## config.mk

```make
export PLATFORM = asap7
export DESIGN_NAME = mem_ex_init_flat
export DESIGN_NICKNAME = d
export VERILOG_FILES = /design/src/rtl/mem_ex_pkg.sv /design/src/rtl/mem_ex_init_if.sv /design/src/rtl/mem_ex_array.sv /design/src/rtl/mem_ex_init.sv /design/src/flat_wrapper.sv
export SDC_FILE = /design/constraint.sdc
export NUM_CORES = 1
export LEC_CHECK = 0
export BUFFER_PORTS_ARGS = -buffer_cell BUFx2_ASAP7_75t_R
export CAP_MARGIN = 5
export CELL_PAD_IN_SITES_DETAIL_PLACEMENT = 2
export CELL_PAD_IN_SITES_GLOBAL_PLACEMENT = 2
export CORE_UTILIZATION = 38
export CORNER = TC
export DETAILED_ROUTE_END_ITERATION = 7
export PLACE_DENSITY = 0.84
export SLEW_MARGIN = 20
export SYNTH_ARGS = -nofsm -noshare
export SYNTH_HDL_FRONTEND = slang
export SYNTH_SLANG_ARGS = --single-unit
```

## constraint.sdc

```tcl
# times in ps, capacitances in fF
create_clock -name clk -period 270 [get_ports clk]
set_input_delay 13.5 -clock clk [delete_from_list [all_inputs] [get_ports clk]]
set_output_delay 13.5 -clock clk [all_outputs]
set_load 2 [all_outputs]
```

## src/rtl/mem_ex_pkg.sv

```systemverilog
// Shared types and helpers for the mem_ex_init storage element.
package mem_ex_pkg;

  typedef enum logic {
    ST_INIT = 1'b0,
    ST_RUN  = 1'b1
  } mem_state_e;

  localparam int DEF_INIT_VAL = 0;

  // Even parity bit over a word of up to 32 bits (callers zero-extend).
  function automatic logic even_par(input logic [31:0] data);
    return ^data;
  endfunction

endpackage

```

## src/rtl/mem_ex_init_if.sv

```systemverilog
// Request/response bundle for mem_ex_init; slave is the memory side.
interface mem_ex_init_if #(
  parameter int a_height = 4,
  parameter int d_width  = 4
);
  logic                read;
  logic                wr;
  logic [a_height-1:0] addr;
  logic [d_width-1:0]  din;
  logic                inj;
  logic [d_width-1:0]  out;
  logic                out_valid;
  logic                busy;
  logic                par_err;

  modport slave (
    input  read, wr, addr, din, inj,
    output out, out_valid, busy, par_err
  );

  modport master (
    output read, wr, addr, din, inj,
    input  out, out_valid, busy, par_err
  );
endinterface

```

## src/rtl/mem_ex_array.sv

```systemverilog
// Storage array: synchronous write, registered read (old data on a same-address write).
module mem_ex_array #(
  parameter int a_height = 4,
  parameter int width    = 4
) (
  input  logic                clk,
  input  logic                rst,
  input  logic                we,
  input  logic                re,
  input  logic [a_height-1:0] addr,
  input  logic [width-1:0]    wdata,
  output logic [width-1:0]    rdata
);

  logic [width-1:0] mem_q [2**a_height];
  logic [width-1:0] rdata_q;

  always_ff @(posedge clk) begin
    if (we) begin
      mem_q[addr] <= wdata;
    end
  end

  // Only the read register is reset; contents are cleared by the init sequencer.
  always_ff @(posedge clk) begin
    if (rst) begin
      rdata_q <= '0;
    end else if (re) begin
      rdata_q <= mem_q[addr];
    end
  end

  assign rdata = rdata_q;

endmodule

```

## src/rtl/mem_ex_init.sv

```systemverilog
// Single-port memory with post-reset clear, registered reads and selectable
// read-during-write policy. Define MEM_EX_PARITY_EN to store and check per-word parity.
module mem_ex_init
  import mem_ex_pkg::*;
#(
  parameter int                 a_height = 4,
  parameter int                 d_width  = 4,
  parameter int                 wr_first = 0,
  parameter logic [d_width-1:0] init_val = d_width'(DEF_INIT_VAL)
) (
  input logic          clk,
  input logic          rst,
  mem_ex_init_if.slave bus
);

`ifdef MEM_EX_PARITY_EN
  localparam int PW = 1;
`else
  localparam int PW = 0;
`endif
  localparam int                  W       = d_width + PW;
  localparam logic [a_height-1:0] CNT_MAX = '1;

  mem_state_e          state_q;
  logic [a_height-1:0] cnt_q;
  logic                busy_q;
  logic                out_valid_q;
  logic                byp_sel_q;
  logic [W-1:0]        byp_q;

  logic [W-1:0]        usr_word;
  logic [W-1:0]        init_word;
  logic [W-1:0]        arr_wdata;
  logic [W-1:0]        arr_rdata;
  logic [W-1:0]        word_sel;
  logic [a_height-1:0] arr_addr;
  logic                arr_we;
  logic                arr_re;

`ifdef MEM_EX_PARITY_EN
  assign usr_word  = {even_par(32'(bus.din)) ^ bus.inj, bus.din};
  assign init_word = {even_par(32'(init_val)), init_val};
`else
  logic unused_inj;
  assign unused_inj = bus.inj;
  assign usr_word   = bus.din;
  assign init_word  = init_val;
`endif

  always_comb begin
    arr_we    = 1'b0;
    arr_addr  = bus.addr;
    arr_wdata = usr_word;
    if (!rst) begin
      if (state_q == ST_INIT) begin
        arr_we    = 1'b1;
        arr_addr  = cnt_q;
        arr_wdata = init_word;
      end else begin
        arr_we = bus.wr;
      end
    end
  end

  assign arr_re = !rst && (state_q == ST_RUN) && bus.read;

  mem_ex_array #(
    .a_height (a_height),
    .width    (W)
  ) u_array (
    .clk   (clk),
    .rst   (rst),
    .we    (arr_we),
    .re    (arr_re),
    .addr  (arr_addr),
    .wdata (arr_wdata),
    .rdata (arr_rdata)
  );

  always_ff @(posedge clk) begin
    if (rst) begin
      state_q     <= ST_INIT;
      cnt_q       <= '0;
      busy_q      <= 1'b1;
      out_valid_q <= 1'b0;
      byp_sel_q   <= 1'b0;
      byp_q       <= '0;
    end else begin
      case (state_q)
        ST_INIT: begin
          out_valid_q <= 1'b0;
          cnt_q       <= cnt_q + 1'b1;
          if (cnt_q == CNT_MAX) begin
            state_q <= ST_RUN;
            busy_q  <= 1'b0;
          end
        end
        default: begin
          out_valid_q <= bus.read;
          // The bypass choice is latched with the read so out holds between reads.
          if (bus.read) begin
            byp_sel_q <= (wr_first != 0) && bus.wr;
            byp_q     <= usr_word;
          end
        end
      endcase
    end
  end

  assign word_sel      = byp_sel_q ? byp_q : arr_rdata;
  assign bus.out       = word_sel[d_width-1:0];
  assign bus.out_valid = out_valid_q;
  assign bus.busy      = busy_q;

`ifdef MEM_EX_PARITY_EN
  assign bus.par_err = out_valid_q &&
                       (even_par(32'(word_sel[d_width-1:0])) != word_sel[W-1]);
`else
  assign bus.par_err = 1'b0;
`endif

endmodule

```

## src/flat_wrapper.sv

```systemverilog
// flat-port wrapper written by rule: the top's interface ports become plain ports
module mem_ex_init_flat import mem_ex_pkg::*;
#(
  parameter int                 a_height = 4,
  parameter int                 d_width  = 4,
  parameter int                 wr_first = 0,
  parameter logic [d_width-1:0] init_val = d_width'(DEF_INIT_VAL)
)
  (clk, rst, bus_read, bus_wr, bus_addr, bus_din, bus_inj, bus_out, bus_out_valid, bus_busy, bus_par_err);
  mem_ex_init_if #(.a_height(a_height), .d_width(d_width)) bus_i ();
  input logic clk;
  input logic rst;
  input wire logic [$bits(bus_i.read)-1:0] bus_read;
  input wire logic [$bits(bus_i.wr)-1:0] bus_wr;
  input wire logic [$bits(bus_i.addr)-1:0] bus_addr;
  input wire logic [$bits(bus_i.din)-1:0] bus_din;
  input wire logic [$bits(bus_i.inj)-1:0] bus_inj;
  output wire logic [$bits(bus_i.out)-1:0] bus_out;
  output wire logic [$bits(bus_i.out_valid)-1:0] bus_out_valid;
  output wire logic [$bits(bus_i.busy)-1:0] bus_busy;
  output wire logic [$bits(bus_i.par_err)-1:0] bus_par_err;
  assign bus_i.read = bus_read;
  assign bus_i.wr = bus_wr;
  assign bus_i.addr = bus_addr;
  assign bus_i.din = bus_din;
  assign bus_i.inj = bus_inj;
  assign bus_out = bus_i.out;
  assign bus_out_valid = bus_i.out_valid;
  assign bus_busy = bus_i.busy;
  assign bus_par_err = bus_i.par_err;
  mem_ex_init #(.a_height(a_height), .d_width(d_width), .wr_first(wr_first), .init_val(init_val)) u_core (.clk(clk), .rst(rst), .bus(bus_i));
endmodule
```

==> results of run 1 <==
placed cells by master (no fill, tap or decap), types with 16 or more instances in the layout:
cell type and instances:
DFFHQNx1 74, AO21x1 68, NOR2x1 68, BUFx3 34
AND3x1 31, BUFx2 25, AOI211x1 20, BUFx6f 20
INVx1 19, OA21x2 17, AND5x2 16
power by group through the flow:
stage	logic, mW	registers [mW]	clock network, mW
floorplan	0.248	0.561	0
global route	0.314	0.565	0.229
CTS	0.295	0.559	0.217
detailed placement	0.284	0.571	0
global placement	0.277	0.570	0
finish	0.300	0.559	0.215
worst max-delay path: cells and delay by family, from the launching register on:
family / cells / cell delay, ps
flip-flops: 1 / 79
AO/OA/AOI/OAI: 3 / 87
buffers and inverters: 3 / 66
AND/OR/NAND/NOR: 2 / 56
state kept, by name, indices dropped and copies added (netlist names):
register / cells
u_core.bus.out_valid: 1
u_core.u_array.rdata: 4
u_core.u_array.mem_q: 64
u_core.state_q: 1
u_core.cnt_q: 4
u_core.bus.busy: 1
what timing repair did:
action | 4_1_cts | 5_1_grt
setup buffers | 15 | 0
pin swaps | 18 | 14
hold endpoints to repair | 3 | 0
gates cloned | 6 | 3
gates resized for setup | 12 | 4
hold buffers | 4 | 0
endpoints found under the setup margin | 68 | 68
logic make-up (layout without fill, tap and decap cells):
| logic type | after synthesis | count (layout) |
|---|---|---|
| and+or+nand+nor | 149 | 153 |
| DFF | 75 | 75 |
| buffers and inverters | 45 | 113 |
| other | 1 | 1 |
| xor gates and xnor gates | 2 | 2 |
| AOI/OAI and AO/OA | 133 | 134 |
through the flow:
step	hold slack, ps	setup TNS [ps]
detailed placement	40.37	-959.2
floorplan	36.34	-478.9
finish	5.876	-1351
global route	4.024	-1655
global placement	38.25	-657.3
CTS	1.089	-797.6
worst max-delay path by stage:
stage,end,start,slack [ps],cells past startpoint
finish,u_core.u_array.rdata[1],u_core.state_q,-26,8
CTS,u_core.u_array.mem_q[9][1],u_core.state_q,-15,6
global placement,u_core.u_array.rdata[0],u_core.state_q,-18,7
detailed placement,u_core.u_array.mem_q[7][2],u_core.state_q,-20,7
floorplan,u_core.u_array.rdata[1],u_core.state_q,-20,8
global route,u_core.u_array.mem_q[10][2],u_core.state_q,-29,7
per-layer routing:
layer  up-vias  share of wire (%)  GRT usage [%]
M4          40                5.0          1.624
M2        2347                 40          20.23
M7           -                  0              0
M5           0                3.2          3.221
M1        1600                  -              -
M6           0                  0              0
M3         147                 52          19.98
cell type report:
cell class                      count  area, um2
Clock buffer                       14      1.545
Tap cell                           88      2.566
Timing Repair inverter              1    0.05832
Tie cell                            1    0.04374
Multi-Input combinational cell    289      32.81
Clock inverter                      1    0.07290
Fill cell                         851      76.82
Sequential cell                    75      21.88
Inverter                           20     0.9331
Timing Repair Buffer               77      7.611
==> results.md, run 1 <==
* Post-synthesis compound-gate area fraction at 26.39%
* Max incr delay on CP at 79 ps
* Xor/xnor cell area share of the yosys netlist at 0.5647%
* RD Place Congestion at 0.5615
* Vias in the first global route at 4,147
* Post-layout util at 46.78%
* Gate power share at 27.9%
* Share of cells above drive strength 1 at 34.10%
* Max-cap violations at 0
* Slowest-stage cell, CP: DFFHQNx2
* DPL Wire Length at 934.7 um
* M4 Wirelength at 74 um
* Count of input and output buffers at 17
* Setup WS post-layout at -25.59 ps
* Fin crit share at 109.5%
* Max Slew Vio Count at 0
* Kind of start point of the critical path: flop
* Die area at 202.4 um2
* Gr ovfl total at 0
* Clock-pin slew on the worst setup and hold paths at 23 ps
* Async SR Flop Fraction at 0%
* Adder-cell share of the synthesized area at 0%
* M2 Wirelength at 588 um
* WL M3 at 766 um
* Via density per instance at 7.304
* TritonCTS buffer count at 9
* Critical Path AT at 355 ps
* I/O pin count at 20
* Initial core utilization at 39.35%
* Post-synthesis sequential area ratio at 38.50%
* Main area contributors after synthesis: DFFHQNx1 (39%), AO21x1 (10%), NOR2x1 (10%)
* Floorplan core area at 144.3 um2
* Clock power share at 20.0%
* Row count at 44
* Total power at 1.073 mW
* CTS tree: built
* Pwr dens at 15,890 mW/mm2
* Most frequent cells after synthesis: DFFHQNx1 (75), AO21x1 (68), NOR2x1 (68)
* Avg Cell Area, Syn at 0.1403 um2
* FF+latch count, synth at 75
* Synthesized Nets at 418
* CTS Buffer Depth at 2
* Final wirelength at 1478 um
* Antenna cells at 0
* Mapped Area at 56.80 um2
* DR DRC count at 0
* Non-filler instance count after layout at 566
* Slew HR at 69.81%
* Simple-gate share of the synthesized area at 28.98%
* Worst r2r path cells at 8
* Post-Synthesis Cells at 405
* Layout net count at 487
* Post-DRT Antenna Nets at 0
* Post-synth top flop: DFFHQNx1
* YS warnings at 1
* Hold depth at 4
* Dpl cells at 523
* Distinct cells, synth at 32
* Leakage at 57.08 nW
* Worst reg2reg startpoint: u_core.state_q
* Worst-Skew Late Latency at 64 ps
* Area Growth Syn to Fin at 18.86%
* CP Max Fanout at 6
* Final Critical Period at 295.6 ps
* Most frequent cell after synthesis: DFFHQNx1
* FMAX at 3383 MHz
* Hold WC Path Type: input port to flop
* WL/cell at 2.611 um
* RSZ-0062 raised after global routing: true
* Crit path kind: flop to flop
* Failing checks: negative setup slack
* Internal at 756.8 uW
* Sequential power share at 52.1%
* Final instance area at 67.52 um2
* Hold wc startpoint: rst
* Placed inst area at 62.71 um2
* Die Span Y at 14.23 um
* Chip width at 14.23 um
* Peak VDD IR at 3.889 mV
* DP Worst Slack at -20.37 ps
* Starting DRC count in detailed routing at 75
* Largest net degree at the start of global routing at 17
* Final setup violation count at 68
* Root buf cell: BUFx4
* Final Skew at 4.146 ps
* H-tree lvl count at 3
* Fin. Hold Viols at 0
* DRT Pass-1 Iters at 4
* Min-Delay Endpoint: u_core.state_q
* Register-to-register setup slack at -26 ps
* Post-synth top area share at 38.50%
* Worst Setup End Kind: flop
* GR Util All Layers at 9.342%
* Vias after detailed routing at 4,134
* Worst Tran Pin Value at 96.59 ps
* First-pass GRT wire length at 2273 um
* Leading area contributor after synthesis: DFFHQNx1
* Crit path cell chain: INVx5 -> BUFx3 -> OAI21x1 -> BUFx6f -> AND4x1 -> AO33x2 -> OA31x2 -> OR4x1
* Sw Share at 29.48%
* Clock net sink count at 75
* Worst r2r dst: u_core.u_array.rdata[1]
* Sw power at 316.3 uW
* Outcome: finished with violations
* Largest family of logic cells by synthesized area: simple AND/OR/NAND/NOR gates
* Worst EP required at 329 ps
Power figures use the tool's default switching activity.
==> inputs of run 2 (changes only) <==
BUFFER_PORTS_ARGS = unset   (was -buffer_cell BUFx2_ASAP7_75t_R)
CORE_UTILIZATION = 39   (was 38)
DONT_BUFFER_PORTS = 1   (was unset)
PLACE_DENSITY = 0.83   (was 0.84)
RECOVER_POWER = 25   (was unset)
==> run 2 against run 1 <==
Net effect: the flow still finishes with violations (negative setup slack); via count fell by 3.4%; sequential cell count did not move; combinational power fell by 3%; clock skew rose by 0.88 ps; core utilization fell by 1.5 points; power rose by 0.96%; critical path type unchanged; critical endpoint is now u_core.u_array.rdata[0].
==> results.md, run 2 (same netlist as run 1, synthesis figures left out) <==
* Outcome: finished with violations
* Failing checks: negative setup slack
* Gr ovfl total at 0
* Post-DRT Antenna Nets at 0
* First-pass GRT wire length at 2087 um
* WL/cell at 2.505 um
* Worst reg2reg startpoint: u_core.state_q
* Layout net count at 457
* H-tree lvl count at 3
* Worst Setup End Kind: flop
* Final instance area at 64.82 um2
* Max-cap violations at 0
* Register bank with the most flops: u_core.u_array.mem_q
* Vias after detailed routing at 3,993
* CTS Buffer Depth at 2
* RD Place Congestion at 0.5436
* Clock net sink count at 75
* Crit path kind: flop to flop
* Setup WS post-layout at -25.92 ps
* Placed inst area at 61.00 um2
* Floorplan core area at 143.1 um2
* Pwr dens at 16,710 mW/mm2
* Register-to-register setup slack at -26 ps
* Row count at 44
* Leakage at 52.73 nW
* Count of input and output buffers at 0
* Chip width at 14.07 um
* CP Launch Point: u_core.state_q
* Dpl cells at 500
* Peak VDD IR at 3.504 mV
* Commonest cells after routing, fill and taps aside: DFFHQNx1 (75), AO21x1 (68), NOR2x1 (68)
* Final setup violation count at 68
* Die area at 197.9 um2
* Share of cells above drive strength 1 at 28.64%
* TritonCTS buffer count at 9
* Worst-Skew Late Latency at 65 ps
* DPL Wire Length at 917.1 um
* Non-filler instance count after layout at 535
* Max Slew Vio Count at 0
* Hold WC Path Type: input port to flop
* Root buf cell: BUFx4
* Starting DRC count in detailed routing at 75
* GR Util All Layers at 8.594%
* Slew HR at 74.26%
* Final wirelength at 1340 um
* FMAX at 3379 MHz
* RSZ-0062 raised after global routing: true
* Critical path destination: u_core.u_array.rdata[0]
* CTS tree: built
* Kind of start point of the critical path: flop
* Fin. Hold Viols at 0
* Largest register FFs at 64
* Worst EP required at 329 ps
* Clock-pin slew on the worst setup and hold paths at 24 ps
* Final Critical Period at 295.9 ps
* Hold slack at 7.901 ps
* Initial core utilization at 39.71%
* Vias in the first global route at 3,871
* Worst r2r path cells at 7
* CP Max Fanout at 16
* DR DRC count at 0
* Final Skew at 5.024 ps
* DRT Pass-1 Iters at 3
* Area Growth Syn to Fin at 14.12%
* Most common cell after layout, fill and taps aside: DFFHQNx1
* Total power at 1.083 mW
* I/O pin count at 20
* Fin crit share at 109.6%
* Largest net degree at the start of global routing at 17
* Via density per instance at 7.464
* Worst r2r dst: u_core.u_array.rdata[0]
* Worst Tran Pin Value at 82.37 ps
* Antenna cells at 0
* Die Span Y at 14.07 um
* Critical Path AT at 355 ps
==> run 2: cell types whose count changed in the layout (fill, tap and decap cells not counted), moves of 2 or more <==
| cell | delta |
|---|---|
| BUFx3 | -12 |
| AND3x1 | +2 |
| BUFx6f | -5 |
| BUFx2 | -9 |
| BUFx10 | +2 |
| NAND2x2 | -2 |
| AND3x2 | -2 |
==> run 2: how the worst min path moves through the flow <==
stage | from | endpoint | slack (ps) | cells past startpoint
after floorplan | bus_read | u_core.bus.out_valid | 36 | 2
after CTS | rst | u_core.state_q | 4 | 5
after detailed placement | rst | u_core.state_q | 10 | 1
final | rst | u_core.u_array.rdata[1] | 8 | 3
after global placement | rst | u_core.state_q | 9 | 1
after global routing | rst | u_core.u_array.rdata[1] | 3 | 3
==> run 2: timing repair <==
action                     in CTS  in global routing
pin swaps                       2                  1
setup endpoints to repair      68                 68
gates resized for setup         4                  0
hold endpoints to repair       42                  0
hold buffers                   15                  0
setup buffers                   2                  4
==> run 2: per-stage QoR <==
step	worst slack, ps	utilization (%)	TNS, ps
global route	-30.29	45.31	-1826
finish	-25.92	45.31	-1375
floorplan	-19.81	-	-478.9
detailed placement	-20.17	42.64	-976.5
CTS	-22.42	44.99	-1220
global placement	-12.73	42.64	-618.9
==> run 2: per-layer routing <==
metal  track usage, %  wire [um]
M3              17.99        699
M2              18.88        547
M4              1.862         56
M6                  0          0
M7                  0          0
M5              2.893         37
==> run 2: final cells by class <==
type,instances,area [um2]
fill,817,78.24
multi-input combinational,284,32.13
sequential,75,21.87
timing repair buffer,53,5.468
tap,88,2.566
clock buffer,14,1.808
inverter,20,0.9331
tie,1,0.04374
==> run 2: worst max-delay path, stage by stage (launching register included) <==
cell      delay [ps]
DFFHQNx1          69
BUFx3             37
AND3x1            23
BUFx6f            25
OR3x1             32
AO33x2            42
OA31x2            25
OR4x1             32
==> run 2: where the power goes <==
group | internal (mW) | leakage, nW | total, mW | switching [mW]
logic | 0.164 | 33.3 | 0.290 | 0.126
clock network | 0.125 | 2.37 | 0.237 | 0.111
registers | 0.485 | 17.0 | 0.557 | 0.0723
total | 0.774 | 52.7 | 1.08 | 0.310
